This run uses the IHP SG13G2 PDK with a modified .lib file. The gates' delay, capacitance and power values were changed, so the results differ from those of the original IHP SG13G2. The other PDK files (.lef, .gds, wire RC) are unchanged.

[config.mk]
export PLATFORM = ihp-sg13g2
export DESIGN_NAME = fifo_wptr_full
export DESIGN_NICKNAME = d
export VERILOG_FILES = /design/src/rtl/fifo_wptr_full.sv
export SDC_FILE = /design/constraint.sdc
export NUM_CORES = 1
export LEC_CHECK = 0
export ABC_AREA = 1
export BUFFER_PORTS_ARGS = -buffer_cell sg13g2_buf_2
export CORE_AREA = 18 18 87 90
export DETAILED_ROUTE_END_ITERATION = 10
export DIE_AREA = 0 0 105 108
export LIB_FILES = /design/modified/sg13g2_stdcell_typ_1p20V_25C.lib
export SLEW_MARGIN = 20
export SYNTH_ARGS = -nofsm -noshare
export SYNTH_HDL_FRONTEND = slang
export SYNTH_SLANG_ARGS = --single-unit
export TNS_END_PERCENT = 5
[constraint.sdc]
create_clock -name wclk -period 2.3 [get_ports wclk]
set_clock_uncertainty 0.2 [all_clocks]
set_input_delay 0.115 -clock wclk [delete_from_list [all_inputs] [get_ports wclk]]
set_output_delay 0.115 -clock wclk [all_outputs]
set_load 0.005 [all_outputs]
[src/rtl/fifo_wptr_full.sv]
// Write-side control of the asynchronous FIFO: read-pointer synchroniser, write pointers,
// full / almost-full / level generation and a sticky overflow flag, all in the wclk domain.
module fifo_wptr_full #(
   parameter int unsigned depth     = 8,
   parameter int unsigned ptr_width = 3,
   parameter int unsigned af_thresh = 6
) (
   input  logic                 wclk,
   input  logic                 wrst_n,
   input  logic                 w_en,
   input  logic                 ovf_clr,
   input  logic [ptr_width:0]   g_rptr_async,
   output logic [ptr_width:0]   b_wptr,
   output logic [ptr_width:0]   g_wptr,
   output logic                 full,
   output logic                 almost_full,
   output logic [ptr_width:0]   wr_level,
   output logic                 overflow
);

   localparam logic [ptr_width:0] af_thresh_w = af_thresh[ptr_width:0];

   logic [ptr_width:0] sync1_q;
   logic [ptr_width:0] sync2_q;
   logic [ptr_width:0] b_rptr_sync;
   logic [ptr_width:0] b_next;
   logic [ptr_width:0] g_next;
   logic [ptr_width:0] lvl_next;
   logic [ptr_width:0] g_full_match;
   logic               wr_go;
   logic               full_d;
   logic               almost_full_d;
   logic               overflow_d;

   // Gray-to-binary: bit i is the XOR of all Gray bits from the MSB down to i.
   always_comb begin
      b_rptr_sync = '0;
      for (int i = 0; i <= int'(ptr_width); i++) begin
         b_rptr_sync[i] = ^(sync2_q >> i);
      end
   end

   always_comb begin
      wr_go         = w_en & ~full;
      b_next        = b_wptr + {{ptr_width{1'b0}}, wr_go};
      g_next        = b_next ^ (b_next >> 1);
      // Write pointer one full lap ahead of the read pointer, expressed in Gray code.
      g_full_match  = {~sync2_q[ptr_width:ptr_width-1], sync2_q[ptr_width-2:0]};
      full_d        = (g_next == g_full_match);
      lvl_next      = b_next - b_rptr_sync;
      almost_full_d = (lvl_next >= af_thresh_w);
      overflow_d    = overflow;
      if (w_en && full) begin
         overflow_d = 1'b1;
      end else if (ovf_clr) begin
         overflow_d = 1'b0;
      end
   end

   always_ff @(posedge wclk or negedge wrst_n) begin
      if (!wrst_n) begin
         sync1_q     <= '0;
         sync2_q     <= '0;
         b_wptr      <= '0;
         g_wptr      <= '0;
         full        <= 1'b0;
         almost_full <= 1'b0;
         wr_level    <= '0;
         overflow    <= 1'b0;
      end else begin
         sync1_q     <= g_rptr_async;
         sync2_q     <= sync1_q;
         b_wptr      <= b_next;
         g_wptr      <= g_next;
         full        <= full_d;
         almost_full <= almost_full_d;
         wr_level    <= lvl_next;
         overflow    <= overflow_d;
      end
   end

endmodule

[ihp-sg13g2_excerpts/config.mk]
# From ihp-sg13g2/config.mk (excerpt)
# A value set with ?= is a default, which the design's own settings replace.
export DONT_USE_CELLS += \
sg13g2_lgcp_1 \
sg13g2_sighold \
sg13g2_slgcp_1 \
sg13g2_dfrbp_2
export IO_PLACER_V ?= Metal2
export IO_PLACER_H ?= Metal3
export CORE_MARGIN ?= 17.5
export PLACE_DENSITY ?= 0.65
export MIN_ROUTING_LAYER    ?= Metal2
export MAX_ROUTING_LAYER    ?= Metal5
[ihp-sg13g2_excerpts/tech.lef]
# From ihp-sg13g2/lef/sg13g2_tech.lef (excerpt)
LAYER Metal2
  TYPE ROUTING ;
  DIRECTION VERTICAL ;
  PITCH 0.48 ;
  WIDTH 0.20 ;
END Metal2
LAYER Metal3
  TYPE ROUTING ;
  DIRECTION HORIZONTAL ;
  PITCH 0.42 ;
  WIDTH 0.20 ;
END Metal3
LAYER Metal4
  TYPE ROUTING ;
  DIRECTION VERTICAL ;
  PITCH 0.48 ;
  WIDTH 0.20 ;
END Metal4
LAYER Metal5
  TYPE ROUTING ;
  DIRECTION HORIZONTAL ;
  PITCH 0.42 ;
  WIDTH 0.20 ;
END Metal5
# From ihp-sg13g2/lef/sg13g2_stdcell.lef (excerpt)
SITE CoreSite
  CLASS CORE ;
  SIZE 0.48 BY 3.78 ;
END CoreSite
[ihp-sg13g2_excerpts/setRC.tcl]
# From ihp-sg13g2/setRC.tcl (excerpt)
# Resistance in kohm and capacitance in pF, per um of wire. Final timing uses extracted values instead.
set_layer_rc -layer Metal2 -resistance 2.53519E-03 -capacitance 1.69121E-04
set_layer_rc -layer Metal3 -resistance 1.54329E-03 -capacitance 1.82832E-04
set_layer_rc -layer Metal4 -resistance 6.31424E-04 -capacitance 1.66454E-04
set_layer_rc -layer Metal5 -resistance 6.84051E-04 -capacitance 8.57431E-05
set_wire_rc -signal -resistance 2.07259E-03 -capacitance 1.73072E-04
set_wire_rc -clock -resistance 2.48603E-03 -capacitance 1.44812E-04
[ihp-sg13g2_excerpts/modified/cells.lib]
/* modified .lib (not the original values) */
/* Excerpt of the modified library that the flow read. It holds, for a selection of cell families,
   the type with the most total area after synthesis (run 1). It also covers part of the worst setup
   path after synthesis (run 1). Delay tables are given for some arcs of that path, cut to the rows
   and columns near its slews and loads. Where several tables fit an arc's edges, the slowest sets
   its delay; tables that set no delay on this path are left out. Further tables are examples, with
   their first few index points only. Everything else is left out. */
/* /design/modified/sg13g2_stdcell_typ_1p20V_25C.lib (modified) */
library (sg13g2_stdcell_typ_1p20V_25C) {
  delay_model : table_lookup;
  capacitive_load_unit (1,pf);
  leakage_power_unit : "1pW";
  time_unit : "1ns";
  voltage_unit : "1V";
  nom_voltage : 1.2;
  power_lut_template (POWER_7x7ds1) {
    variable_1 : input_transition_time;
    variable_2 : total_output_net_capacitance;
  }
  lu_table_template (TIMING_DELAY_7x7ds1) {
    variable_1 : input_net_transition;
    variable_2 : total_output_net_capacitance;
  }
  power_lut_template (passive_POWER_7x1ds1) {
    variable_1 : input_transition_time;
  }
  cell (sg13g2_a21oi_2) {
    area : 14.5152;
    cell_leakage_power : 629.601;
    pin (Y) {
      direction : "output";
      function : "!((A1*A2)+B1)";
      timing () {
        related_pin : "A1";
        timing_sense : negative_unate;
        timing_type : combinational;
        cell_rise (TIMING_DELAY_7x7ds1) {
          index_1 ("0.0186, 0.0966, 0.174");
          index_2 ("0.001, 0.0468, 0.078");
          values ( \
            "0.0495195, 0.207083, 0.312042", \
            "0.0780656, 0.244636, 0.350129", \
            "0.0930779, 0.276104, 0.382924" \
          );
        }
      }
    }
    pin (A1) {
      direction : "input";
      capacitance : 0.0059293;
    }
    pin (A2) {
      direction : "input";
      capacitance : 0.00620189;
    }
    pin (B1) {
      direction : "input";
      capacitance : 0.00575291;
    }
  }
  cell (sg13g2_and2_1) {
    area : 9.072;
    cell_leakage_power : 320.631;
    pin (X) {
      direction : "output";
      function : "(A*B)";
      timing () {
        related_pin : "A";
        timing_sense : positive_unate;
        timing_type : combinational;
        cell_rise (TIMING_DELAY_7x7ds1) {
          index_1 ("0.0186, 0.0966");
          index_2 ("0.001, 0.0234");
          values ( \
            "0.129943, 0.264761", \
            "0.193035, 0.32976" \
          );
        }
      }
    }
    pin (A) {
      direction : "input";
      capacitance : 0.00193235;
    }
    pin (B) {
      direction : "input";
      capacitance : 0.00192745;
    }
  }
  cell (sg13g2_buf_1) {
    area : 7.2576;
    cell_leakage_power : 164.372;
    pin (X) {
      direction : "output";
      function : "A";
      timing () {
        related_pin : "A";
        timing_sense : positive_unate;
        timing_type : combinational;
        cell_rise (TIMING_DELAY_7x7ds1) {
          index_1 ("0.0186, 0.0966, 0.174");
          index_2 ("0.001, 0.0234, 0.039");
          values ( \
            "0.0715693, 0.166054, 0.228803", \
            "0.119483, 0.214888, 0.27774", \
            "0.149455, 0.245922, 0.308654" \
          );
        }
      }
    }
    pin (A) {
      direction : "input";
      capacitance : 0.00181071;
    }
  }
  cell (sg13g2_dfrbpq_1) {
    area : 48.9888;
    cell_leakage_power : 704.512;
    pin (Q) {
      direction : "output";
      function : "IQ";
      timing () {
        related_pin : "CLK";
        timing_sense : non_unate;
        timing_type : rising_edge;
        cell_rise (TIMING_DELAY_7x7ds1) {
          index_1 ("0.0186, 0.0966, 0.174");
          index_2 ("0.001, 0.0234");
          values ( \
            "0.178196, 0.252574", \
            "0.221027, 0.29606", \
            "0.250289, 0.325185" \
          );
        }
      }
    }
    pin (CLK) {
      direction : "input";
      capacitance : 0.00268659;
      internal_power () {
        rise_power (passive_POWER_7x1ds1) {
          index_1 ("0.0186, 0.0966, 0.174");
          values ( \
            "0.0169016, 0.0163106, 0.016351" \
          );
        }
      }
    }
    pin (D) {
      direction : "input";
      capacitance : 0.00137703;
    }
    pin (RESET_B) {
      direction : "input";
      capacitance : 0.00493406;
    }
    ff (IQ,IQN) {
      clear : "RESET_B'";
      clocked_on : "CLK";
      next_state : "D";
    }
  }
  cell (sg13g2_inv_1) {
    area : 5.4432;
    cell_leakage_power : 129.787;
    pin (Y) {
      direction : "output";
      function : "!(A)";
      internal_power () {
        related_pin : "A";
        rise_power (POWER_7x7ds1) {
          index_1 ("0.0186, 0.0966, 0.174");
          index_2 ("0.001, 0.0234, 0.039");
          values ( \
            "0.00165502, 0.00212826, 0.00212175", \
            "0.00165453, 0.00186483, 0.00194839", \
            "0.00185453, 0.00180411, 0.00185459" \
          );
        }
      }
    }
    pin (A) {
      direction : "input";
      capacitance : 0.00263805;
    }
  }
  cell (sg13g2_inv_2) {
    area : 7.2576;
    pin (Y) {
      direction : "output";
      function : "!(A)";
      timing () {
        related_pin : "A";
        timing_sense : negative_unate;
        timing_type : combinational;
        cell_fall (TIMING_DELAY_7x7ds1) {
          index_1 ("0.0186, 0.0966");
          index_2 ("0.001, 0.0468, 0.078");
          values ( \
            "0.0278575, 0.115384, 0.170911", \
            "0.0550911, 0.188771, 0.249614" \
          );
        }
      }
    }
    pin (A) {
      direction : "input";
      capacitance : 0.00522089;
    }
  }
  cell (sg13g2_nand2_2) {
    area : 10.8864;
    cell_leakage_power : 224.833;
    pin (Y) {
      direction : "output";
      function : "!(A*B)";
      timing () {
        related_pin : "A";
        timing_sense : negative_unate;
        timing_type : combinational;
        cell_fall (TIMING_DELAY_7x7ds1) {
          index_1 ("0.0186, 0.0966, 0.174, 0.3294");
          index_2 ("0.001, 0.0468, 0.078");
          values ( \
            "0.0563508, 0.260829, 0.39582", \
            "0.0987883, 0.344867, 0.481498", \
            "0.122733, 0.417861, 0.562874", \
            "0.154961, 0.532707, 0.702228" \
          );
        }
      }
    }
    pin (A) {
      direction : "input";
      capacitance : 0.00458513;
    }
    pin (B) {
      direction : "input";
      capacitance : 0.00468477;
    }
  }
  cell (sg13g2_nor3_2) {
    area : 16.3296;
    cell_leakage_power : 269.279;
    pin (Y) {
      direction : "output";
      function : "!(A+B+C)";
      timing () {
        related_pin : "A";
        timing_sense : negative_unate;
        timing_type : combinational;
        cell_rise (TIMING_DELAY_7x7ds1) {
          index_1 ("0.0186, 0.0966, 0.174");
          index_2 ("0.001, 0.0468");
          values ( \
            "0.106825, 0.420005", \
            "0.145182, 0.461863", \
            "0.167956, 0.49512" \
          );
        }
      }
    }
    pin (A) {
      direction : "input";
      capacitance : 0.0056445;
    }
    pin (B) {
      direction : "input";
      capacitance : 0.00563676;
    }
    pin (C) {
      direction : "input";
      capacitance : 0.00546041;
    }
  }
  cell (sg13g2_o21ai_1) {
    area : 9.072;
    cell_leakage_power : 260.878;
    pin (Y) {
      direction : "output";
      function : "!((A1+A2)*B1)";
      timing () {
        related_pin : "A1";
        timing_sense : negative_unate;
        timing_type : combinational;
        cell_rise (TIMING_DELAY_7x7ds1) {
          index_1 ("0.0186, 0.0966");
          index_2 ("0.001, 0.0234, 0.039");
          values ( \
            "0.131678, 0.440545, 0.652038", \
            "0.187836, 0.504383, 0.716434" \
          );
        }
      }
    }
    pin (A1) {
      direction : "input";
      capacitance : 0.00377614;
    }
    pin (A2) {
      direction : "input";
      capacitance : 0.00374147;
    }
    pin (B1) {
      direction : "input";
      capacitance : 0.00359479;
    }
  }
  cell (sg13g2_xnor2_1) {
    area : 14.5152;
    cell_leakage_power : 350.581;
    pin (Y) {
      direction : "output";
      function : "!(A^B)";
      timing () {
        related_pin : "A";
        timing_sense : non_unate;
        timing_type : combinational;
        cell_rise (TIMING_DELAY_7x7ds1) {
          index_1 ("0.0186, 0.0966");
          index_2 ("0.001, 0.0234");
          values ( \
            "0.0592917, 0.203192", \
            "0.0893122, 0.238255" \
          );
        }
      }
      timing () {
        related_pin : "B";
        timing_sense : positive_unate;
        timing_type : combinational;
        when : "A";
        cell_rise (TIMING_DELAY_7x7ds1) {
          index_1 ("0.0186, 0.0966, 0.174, 0.3294, 0.6408");
          index_2 ("0.001, 0.0234");
          values ( \
            "0.0741984, 0.147037", \
            "0.109361, 0.183842", \
            "0.13263, 0.208085", \
            "0.165498, 0.243675", \
            "0.211271, 0.296751" \
          );
        }
      }
      timing () {
        related_pin : "B";
        timing_sense : non_unate;
        timing_type : combinational;
        cell_rise (TIMING_DELAY_7x7ds1) {
          index_1 ("0.0186, 0.0966, 0.174, 0.3294");
          index_2 ("0.001, 0.0234, 0.039");
          values ( \
            "0.0513826, 0.196429, 0.294554", \
            "0.0822286, 0.235683, 0.334124", \
            "0.101574, 0.273042, 0.372539", \
            "0.127757, 0.338443, 0.447125" \
          );
        }
      }
      internal_power () {
        related_pin : "B";
        rise_power (POWER_7x7ds1) {
          index_1 ("0.0186, 0.0966");
          index_2 ("0.001, 0.0234");
          values ( \
            "0.0115343, 0.0114863", \
            "0.0110453, 0.0112739" \
          );
        }
      }
    }
    pin (A) {
      direction : "input";
      capacitance : 0.00635262;
    }
    pin (B) {
      direction : "input";
      capacitance : 0.00574979;
    }
  }
}
# results with the modified .lib
The excerpt's cells in the synthesized netlist (run 1) --
Instances and area:
- dfrbpq_1 | count 22, area of all instances 1077.8 µm²
- xnor2_1 | count 16, area of all instances 232.2 µm²
- inv_1 | count 12, area of all instances 65.3 µm²
- nand2_2 | count 3, area of all instances 32.7 µm²
- nor3_2 | count 2, area of all instances 32.7 µm²
- a21oi_2 | count 2, area of all instances 29.0 µm²
- inv_2 | count 2, area of all instances 14.5 µm²
- and2_1 | count 1, area of all instances 9.1 µm²
- o21ai_1 | count 1, area of all instances 9.1 µm²
- buf_1 | count 1, area of all instances 7.3 µm²
- other types (6) | count 10, area of all instances 98.0 µm²
- total | count 72, area of all instances 1607.6 µm²

Cell delays on the worst setup path before layout (run 1) --
No wires, ideal clock.
Launch: path type flip-flop to flip-flop, launch clock arrival 0.0000 ns
Arc by arc:
- dfrbpq_1 | timing arc CLK -> Q, edge in and out rise -> rise, input slew 0.0000 ns, fanout 2, output load 0.0128 pF, arc delay 0.2070 ns
- xnor2_1 | timing arc A -> Y, edge in and out rise -> rise, input slew 0.0711 ns, fanout 3, output load 0.0143 pF, arc delay 0.1670 ns
- xnor2_1 | timing arc B -> Y, edge in and out rise -> rise, input slew 0.1641 ns, fanout 3, output load 0.0151 pF, arc delay 0.2057 ns
- xnor2_1 | timing arc B -> Y, edge in and out rise -> rise, input slew 0.1842 ns, fanout 2, output load 0.0104 pF, arc delay 0.1766 ns
- nand2_2 | timing arc A -> Y, edge in and out rise -> fall, input slew 0.1502 ns, fanout 2, output load 0.0117 pF, arc delay 0.1808 ns
- a21oi_2 | timing arc A1 -> Y, edge in and out fall -> rise, input slew 0.1380 ns, fanout 2, output load 0.0111 pF, arc delay 0.1247 ns
- inv_2 | timing arc A -> Y, edge in and out rise -> fall, input slew 0.0946 ns, fanout 1, output load 0.0060 pF, arc delay 0.0688 ns
- a21oi_2 | timing arc A1 -> Y, edge in and out fall -> rise, input slew 0.0459 ns, fanout 1, output load 0.0058 pF, arc delay 0.0763 ns
- xnor2_1 | timing arc B -> Y, edge in and out rise -> rise, input slew 0.0675 ns, fanout 2, output load 0.0074 pF, arc delay 0.1172 ns
- nand2_2 | timing arc A -> Y, edge in and out rise -> fall, input slew 0.1082 ns, fanout 1, output load 0.0014 pF, arc delay 0.1045 ns
At the end point: arrival time 1.4286 ns, required time 1.9456 ns, slack 0.5170 ns

# results with the modified .lib
==> impl_metrics.tcl, run 1 <==
set metrics [dict create \
    hold_path.class "reg -> reg" \
    htreeDepth 2 \
    clk_latency_ns 0.30 \
    ys_seq_area_share_pct 67.0 \
    grt_first_pass_wirelength_mm 3.82 \
    avgSynthCellArea_um2 22.3 \
    ys_warn_count 1 \
    root_buffer "buf_2" \
    row_count 18 \
    seq_area_um2 1080 \
    ys_top_cells_by_area "dfrbpq_1, xnor2_1, inv_1" \
    arrival_ns 2.03 \
    startpoint_type "primary input" \
    cts_buffers 5 \
    multi_input_area_um2 443 \
    design.die.area_um2 11300 \
    drcViolationCount 0 \
    wl_metal4_um 16 \
    n_antenna_cell 0 \
    synth_top_area_share_pct 67.0 \
    hold_ws_ns 0.0288 \
    drt_iter0_drc 26 \
    cap_viol_max_count 0 \
    cellLeakagePower_nw 335 \
    ant_nets 0 \
    synth.distinct_cells 16 \
    syn_area_um2 1610 \
    vias 535 \
    power.share.sequential_pct 61.4 \
    core_um2 4670 \
    finalCritPeriodShare_pct 91.5 \
    clock.fmax_ghz 0.475 \
    ys_ff_latch 22 \
    pin_count 23 \
    grt_usage_pct 3.28 \
    cp-end-kind "flop" \
    fillCellCount 278 \
    worst-endpoint-required_ns 2.22 \
    overflow 0 \
    swShare_pct 18.9 \
    metal2Wirelength_mm 1.24 \
    gp_congestion 0.475 \
    start_util_pct 34.4 \
    tightest_slew_ns 0.258 \
    critical_path.most_common_cell "inv_1" \
    pwr-share-comb_pct 30.4 \
    slowest_delay_ns 0.50 \
    drv_fanout 0 \
    maxSlewHeadroom_pct 89.7 \
    path_clk_slew_ns 0.09 \
    worstSetupPathType "in -> reg" \
    fin_crit_ns 2.10 \
    hold_viol 0 \
    dp.cells 96 \
    cts_tree "done" \
    wl_metal3_um 988 \
    wl_mm 2.25 \
    power_switching_mw 0.333 \
    grt_max_degree 8 \
    clock_path_buffers 2 \
    rsz0062_at_grt "true" \
    ir_worst_vdd_mv 3.73 \
    synth_fp_nets 80 \
    dr.pass1.iters 4 \
    taps 0 \
    cts.sinks 22 \
    drive_above_1_share_pct 32.7 \
    stdcell_count 113 \
    crit_slowest_cell "dlygate4sd3_1" \
    die_w_um 105 \
    yosysTopAreaCell "dfrbpq_1" \
    fin_nets 121 \
    power.density_nw_per_um2 870 \
    grt_pass1_vias 621 \
    syn_to_final_growth_pct 25.8 \
    internal_power_mw 1.43 \
    portBuffers 22 \
    cp_max_fo 3 \
    wl_per_cell_um 19.9 \
    via_per_inst 4.73 \
    finalSetupViolCount 0 \
    netlist_instances 72 \
    dp_hpwl_mm 1.69 \
    die_y_um 108 \
    pwr-share-clk_pct 8.1 \
    outcome "finished, final reports clean" \
    cp_cell_sequence "dlygate4sd3_1 -> buf_2 -> inv_1 -> nor3_2 -> inv_1 -> nor3_2 -> xnor2_1 -> xnor2_1 -> inv_1 -> nor4_1" \
    drv_slew 0 \
    antenna_found_initial 0 \
]
[cells in the final DEF, fill, tap and decap left out, types with 2 or more instances in the layout]
master | synthesis | final
xnor2_1 | 16 | 16
buf_2 | 0 | 27
xor2_1 | 2 | 2
nor2_1 | 3 | 3
nand2_2 | 3 | 3
a21oi_1 | 2 | 2
nor3_2 | 2 | 2
a21oi_2 | 2 | 2
dfrbpq_1 | 22 | 22
buf_1 | 1 | 5
inv_1 | 12 | 14
dlygate4sd3_1 | 0 | 8
inv_2 | 2 | 2
[cell families after synthesis]
logic type | synth area share (%)
and+or+nand+nor | 7.79
buffers and inverters | 5.42
xor gates and xnor gates | 16.3
AOI/OAI and AO/OA | 3.50
DFF | 67.0
[power groups by stage]
stage,Clock [mW],Sequential (mW),Combinational (mW)
floorplan,0,1.10,0.343
global placement,0,1.10,0.511
detailed placement,0,1.10,0.517
CTS,0.146,1.08,0.535
global route,0.163,1.09,0.598
finish,0.143,1.08,0.536
[worst paths after layout]
path | startpoint | to | slack, ns | cells past startpoint
min reg2reg | sync1_q[2] | sync2_q[2] | 0.03 | 0
min in group asynchronous | wrst_n | sync2_q[1] | 0.44 | 2
max in group asynchronous | wrst_n | wr_level[2] | 1.09 | 3
max reg2reg | sync2_q[2] | almost_full | 0.35 | 9
min | sync1_q[2] | sync2_q[2] | 0.03 | 0
max | w_en | full | 0.20 | 10
[registers in the layout, indices dropped and copies added (netlist names)]
register and cells:
wr_level 4, b_wptr 4, overflow 1, full 1
almost_full 1, sync2_q 4, sync1_q 4, g_wptr 3
[repair_timing]
item | 4_1_cts | 5_1_grt
hold buffers | 8 | 0
endpoints found under the hold margin | 10 | 0
setup endpoints to repair | 0 | 3
setup buffers | 0 | 2
gates resized for setup | 0 | 0
[metrics by stage]
stage / setup TNS, ns / instance area (um2) / setup slack (ns) / power [mW] / utilization, %
global placement: 0 / 1820 / 0.400 / 1.61 / 39.0
finish: 0 / 2020 / 0.196 / 1.76 / 43.3
global route: -0.0319 / 2020 / -0.0319 / 1.85 / 43.3
floorplan: 0 / 1610 / 0.517 / 1.45 / -
detailed placement: 0 / 1820 / 0.359 / 1.62 / 39.0
CTS: 0 / 2010 / 0.171 / 1.76 / 43.0
[per-layer routing]
layer / share of wire, % / vias up / GRT usage (%)
Metal2: 55 / 220 / 8.35
Metal1: - / 313 / -
Metal3: 44 / 2 / 5.09
Metal5: 0 / - / 0
Metal4: 0.71 / 0 / 0
[Yosys cell counts]
cell type / n
nor3_2: 2
buf_1: 1
a21oi_1: 2
xnor2_1: 16
nand2_1: 1
a21oi_2: 2
dfrbpq_1: 22
and2_1: 1
nand2_2: 3
xor2_1: 2
nor2_2: 1
nor4_1: 1
o21ai_1: 1
inv_2: 2
inv_1: 12
nor2_1: 3
[area by class of cell]
class	instances	area share [%]
repair buffers	35	18.1
flip-flops and latches	22	53.3
clock buffers	5	2.24
inverters	14	3.95
clock inverters	2	0.538
multi-input cells	35	21.9
[critical path: cells and delay by family]
kind                      cells  cell delay, ns
and+or+nand+nor               3            0.61
xor gates and xnor gates      2            0.39
buffers and inverters         5            0.92
No activity file was read; power rests on OpenSTA's default activity.
==> run 2: changes to the inputs <==
==> constraint.sdc (replaced) <==
create_clock -name wclk -period 2 [get_ports wclk]
set_clock_uncertainty 0.2 [all_clocks]
set_input_delay 0.1 -clock wclk [delete_from_list [all_inputs] [get_ports wclk]]
set_output_delay 0.1 -clock wclk [all_outputs]
set_load 0.005 [all_outputs]
# results with the modified .lib
==> run 2 against run 1 <==
Combinational power increased by 26%. Setup slack got worse by 0.12 ns. Sequential power increased by 16%.
==> impl_metrics.tcl, run 2 (synthesis gave the netlist of run 1 again) <==
set metrics [dict create \
    vias 589 \
    drv_fanout 0 \
    finalCritPeriodShare_pct 96.3 \
    outcome "finished, final reports clean" \
    finalSetupViolCount 0 \
    hold_depth 0 \
    metal2Wirelength_mm 1.31 \
    drv_slew 0 \
    ant_nets 0 \
    mostFrequentLayoutCells "buf_2, dfrbpq_1, xnor2_1" \
    cp-end-kind "flop" \
    portBuffers 22 \
    final_area_um2 2070 \
    path_clk_slew_ns 0.09 \
    maxSlewHeadroom_pct 89.0 \
    row_count 18 \
    worst_r2r_path_depth 9 \
    cts_tree "done" \
    htreeDepth 2 \
    min-delay-start "sync1_q[2]" \
    die_y_um 108 \
    arrival_ns 1.88 \
    post-place-ws_ns 0.0878 \
    cts.sinks 22 \
    reg2reg_slack_ns 0.07 \
    drt_iter0_drc 39 \
    grt_pass1_vias 584 \
    crit-reg2reg-launch "b_wptr[0]" \
    startpoint "b_wptr[0]" \
    start_util_pct 34.4 \
    die_w_um 105 \
    overflow 0 \
    wl_per_cell_um 19.7 \
    design.die.area_um2 11300 \
    fin_util_pct 44.3 \
    via_per_inst 4.99 \
    grt_first_pass_wirelength_mm 3.67 \
    use_metal4_pct 0 \
    taps 0 \
    hold_path.class "reg -> reg" \
    placed_area_um2 1840 \
    hold_end "sync2_q[2]" \
    dr.pass1.iters 4 \
    clk_latency_ns 0.30 \
    fin_crit_ns 1.93 \
    grt_use_metal3_pct 4.73 \
    worstSetupPathType "reg -> reg" \
    worst-endpoint-required_ns 1.96 \
    tightest_slew_ns 0.275 \
    grt_max_degree 8 \
    drive_above_1_share_pct 33.9 \
    syn_to_final_growth_pct 28.7 \
    core_um2 4670 \
    clock_path_buffers 2 \
    p_total_mw 2.09 \
    final_common_cell "buf_2" \
    cp_max_fo 4 \
    grt_usage_pct 3.09 \
    fin_ws_ns 0.0740 \
    fillCellCount 281 \
    cap_viol_max_count 0 \
    cellLeakagePower_nw 325 \
    rr_endpoint "almost_full" \
    power.density_nw_per_um2 1010 \
    gp_congestion 0.469 \
    n_antenna_cell 0 \
    cts_buffers 5 \
    pin_count 23 \
    clock.fmax_ghz 0.519 \
    drcViolationCount 0 \
    dp_hpwl_mm 1.71 \
    antenna_found_initial 0 \
    wl_metal3_um 983 \
    rsz0062_at_grt "true" \
    busiest_layer "Metal2" \
    wl_metal4_um 39 \
    fin_nets 126 \
    wl_mm 2.33 \
    root_buffer "buf_2" \
    ir_worst_vdd_mv 7.24 \
    gr-usage-metal2_pct 7.94 \
    startpoint_type "flop" \
    hold_viol 0 \
]
## run 2: cell types whose count changed in the layout (fill, tap and decap cells not counted)
cell	before	now
dfrbpq_1	22	20
inv_4	0	1
inv_1	14	13
buf_1	5	10
dfrbpq_2	0	2
## run 2: power breakdown
group / switching [mW] / internal [mW]
Sequential: 0.0363 / 1.21
Clock: 0.0864 / 0.0774
Combinational: 0.276 / 0.399
## run 2: critical path, stage by stage, from the launching register on
cell      delay [ns]
dfrbpq_2        0.26
inv_4           0.05
nor3_2          0.17
inv_1           0.13
nor3_2          0.23
nor2_2          0.17
xor2_1          0.19
a21oi_2         0.13
xnor2_1         0.13
nand2_2         0.13
## run 2: cell type report
class	instances	area (um2)	share of cell area, %
multi-input cells	35	443	21.4
inverters	14	85.3	4.12
flip-flops and latches	22	1080	52.3
clock inverters	2	10.9	0.526
repair buffers	40	403	19.5
clock buffers	5	45.4	2.19
## run 2: worst max path at each step
stage | end | slack [ns]
floorplan | almost_full | 0.22
CTS | almost_full | 0.03
detailed placement | almost_full | 0.09
global route | almost_full | -0.07
finish | almost_full | 0.07
global placement | almost_full | 0.13
## run 2: layer usage
metal	up-vias	share of wire, %
Metal1	329	-
Metal2	247	56
Metal3	13	42
Metal4	0	1.7
Metal5	-	0
## run 2: timing repair
item                       in CTS  in global routing
setup buffers                   0                  5
hold endpoints to repair       10                  0
setup endpoints to repair       0                  3
hold buffers                    8                  0
gates resized for setup         0                  4
## run 2: stage by stage
stage | TNS [ns] | instances | hold slack [ns]
detailed placement | 0 | 98 | 0.0107
global placement | 0 | 98 | 0.0115
finish | 0 | 118 | 0.0370
CTS | 0 | 113 | 0.0394
global route | -0.153 | 118 | 0.0448
floorplan | 0 | 72 | -0.0633
==> run 3: changes to the inputs <==
--- a/config.mk
+++ b/config.mk
@@ -11,6 +11,7 @@
 export DETAILED_ROUTE_END_ITERATION = 10
 export DIE_AREA = 0 0 105 108
 export LIB_FILES = /design/modified/sg13g2_stdcell_typ_1p20V_25C.lib
+export PLACE_DENSITY_LB_ADDON = 0.25
 export SLEW_MARGIN = 20
 export SYNTH_ARGS = -nofsm -noshare
 export SYNTH_HDL_FRONTEND = slang
# results with the modified .lib
==> run 3 against run 2 <==
Via count shrank 5.3%. Sequential power hardly changed. Sequential share of layout area rose by 0.28 points. Sequential cell count did not move. Routed wire length shrank 4.9%. Cell count is 0.85% lower. Clock power is essentially flat. Critical path type unchanged. Worst hold slack better by 0.0011 ns. Cell area shrank 0.53%. First-iteration DRC count decreased by 46%. Die area did not move. Highest routed layer unchanged.
==> impl_metrics.tcl, run 3 (synthesis gave the netlist of run 1 again) <==
set metrics [dict create \
    root_buffer "buf_2" \
    rr_endpoint "almost_full" \
    critPathBufInv 2 \
    cp_cell_sequence "inv_2 -> nor3_2 -> inv_1 -> nor3_2 -> nor2_2 -> and2_1 -> a21oi_2 -> xnor2_1 -> nand2_2" \
    fin_setup_tns_ns 0 \
    finalSetupViolCount 0 \
    placed_area_um2 1830 \
    maxSlewHeadroom_pct 87.7 \
    crit-reg2reg-launch "b_wptr[0]" \
    syn_to_final_growth_pct 28.0 \
    drv_slew 0 \
    die_y_um 108 \
    finalCritPeriodShare_pct 93.6 \
    drcViolationCount 0 \
    stdcell_count 117 \
    wl_mm 2.21 \
    clk_latency_ns 0.29 \
    critical_path.most_common_cell "nor3_2" \
    final_area_um2 2060 \
    power.density_nw_per_um2 1010 \
    swShare_pct 18.8 \
    mostFrequentLayoutCells "buf_2, dfrbpq_1, xnor2_1" \
    final_common_cell "buf_2" \
    power.share.sequential_pct 60.1 \
    tightest_slew_ns 0.307 \
    hold_depth 0 \
    worst_r2r_path_depth 9 \
    cp_max_fo 4 \
    core_um2 4670 \
    hold_end "sync2_q[3]" \
    hold_path.class "reg -> reg" \
    via_per_inst 4.77 \
    startpoint_type "flop" \
    cts.sinks 22 \
    dp_hpwl_mm 1.68 \
    grt_pass1_vias 589 \
    grt_usage_pct 3.16 \
    start_util_pct 34.4 \
    reg2reg_slack_ns 0.13 \
    taps 0 \
    clock.fmax_ghz 0.534 \
    vias 558 \
    n_antenna_cell 0 \
    outcome "finished, final reports clean" \
    pwr-share-clk_pct 7.9 \
    clock_path_buffers 2 \
    drive_above_1_share_pct 34.2 \
    overflow 0 \
    design.die.area_um2 11300 \
    die_w_um 105 \
    crit_family "simple AND/OR/NAND/NOR gates" \
    cts_buffers 5 \
    ant_nets 0 \
    power_switching_mw 0.389 \
    drt_iter0_drc 21 \
    fin_nets 125 \
    cts_tree "done" \
    arrival_ns 1.82 \
    fin_util_pct 44.1 \
    hold_viol 0 \
    pwr-share-comb_pct 32.0 \
    worstSetupPathType "reg -> reg" \
    worst-endpoint-required_ns 1.95 \
    cap_viol_max_count 0 \
    fin_crit_ns 1.87 \
    portBuffers 22 \
    gp_congestion 0.472 \
    cp-end-kind "flop" \
    internal_power_mw 1.68 \
    drv_fanout 0 \
    dr.pass1.iters 2 \
    rsz0062_at_grt "true" \
    grt_max_degree 9 \
    row_count 18 \
    htreeDepth 2 \
    min-delay-start "sync1_q[3]" \
    path_clk_slew_ns 0.09 \
    dp.cells 97 \
    cellLeakagePower_nw 324 \
    grt_first_pass_wirelength_mm 3.68 \
    pin_count 23 \
    wl_per_cell_um 18.9 \
    ir_worst_vdd_mv 12.4 \
    post-place-ws_ns 0.0271 \
    crit_slowest_cell "dfrbpq_2" \
    antenna_found_initial 0 \
    fin_ws_ns 0.129 \
    slowest_delay_ns 0.25 \
]
run 3: layout make-up:
cell class / instances / area [um2]
Inverter: 14 / 79.8
Sequential cell: 22 / 1080
Fill cell: 295 / 2610
Clock buffer: 5 / 45.4
Multi-Input combinational cell: 35 / 443
Clock inverter: 2 / 10.9
Timing Repair Buffer: 39 / 397
run 3: metal layers:
| layer | wire length (um) | up-vias | GRT usage [%] |
|---|---|---|---|
| Metal1 | - | 326 | - |
| Metal2 | 1250 | 230 | 8.22 |
| Metal3 | 937 | 2 | 4.76 |
| Metal4 | 28 | 0 | 0 |
| Metal5 | 0 | - | 0 |
run 3: how the worst max path moves through the flow:
stage / startpoint / endpoint / slack [ns] / cells after the start
after floorplan: sync2_q[2] / almost_full / 0.22 / 9
after global placement: b_wptr[0] / almost_full / 0.08 / 10
after detailed placement: b_wptr[0] / almost_full / 0.03 / 10
after CTS: b_wptr[0] / almost_full / 0.05 / 9
after global routing: b_wptr[0] / almost_full / -0.01 / 9
final: b_wptr[0] / almost_full / 0.13 / 9
run 3: stage by stage:
| step | total power, mW | hold slack (ns) |
|---|---|---|
| after floorplan | 1.66 | -0.0633 |
| after global placement | 1.86 | 0.0101 |
| after detailed placement | 1.86 | 0.0121 |
| after CTS | 2.06 | 0.0412 |
| after global routing | 2.18 | 0.0455 |
| final | 2.07 | 0.0381 |
run 3: power groups by stage:
stage	clock [mW]	sequential [mW]	combinational [mW]
after floorplan	0	1.27	0.394
after global placement	0	1.26	0.598
after detailed placement	0	1.26	0.600
after CTS	0.171	1.24	0.646
after global routing	0.190	1.25	0.736
final	0.164	1.24	0.663
run 3: timing repair:
item	in CTS	in global routing
pin swaps	1	7
resized for setup	0	2
hold buffers	8	0
endpoints found under the setup margin	1	3
hold endpoints to repair	8	0
setup buffers	1	4
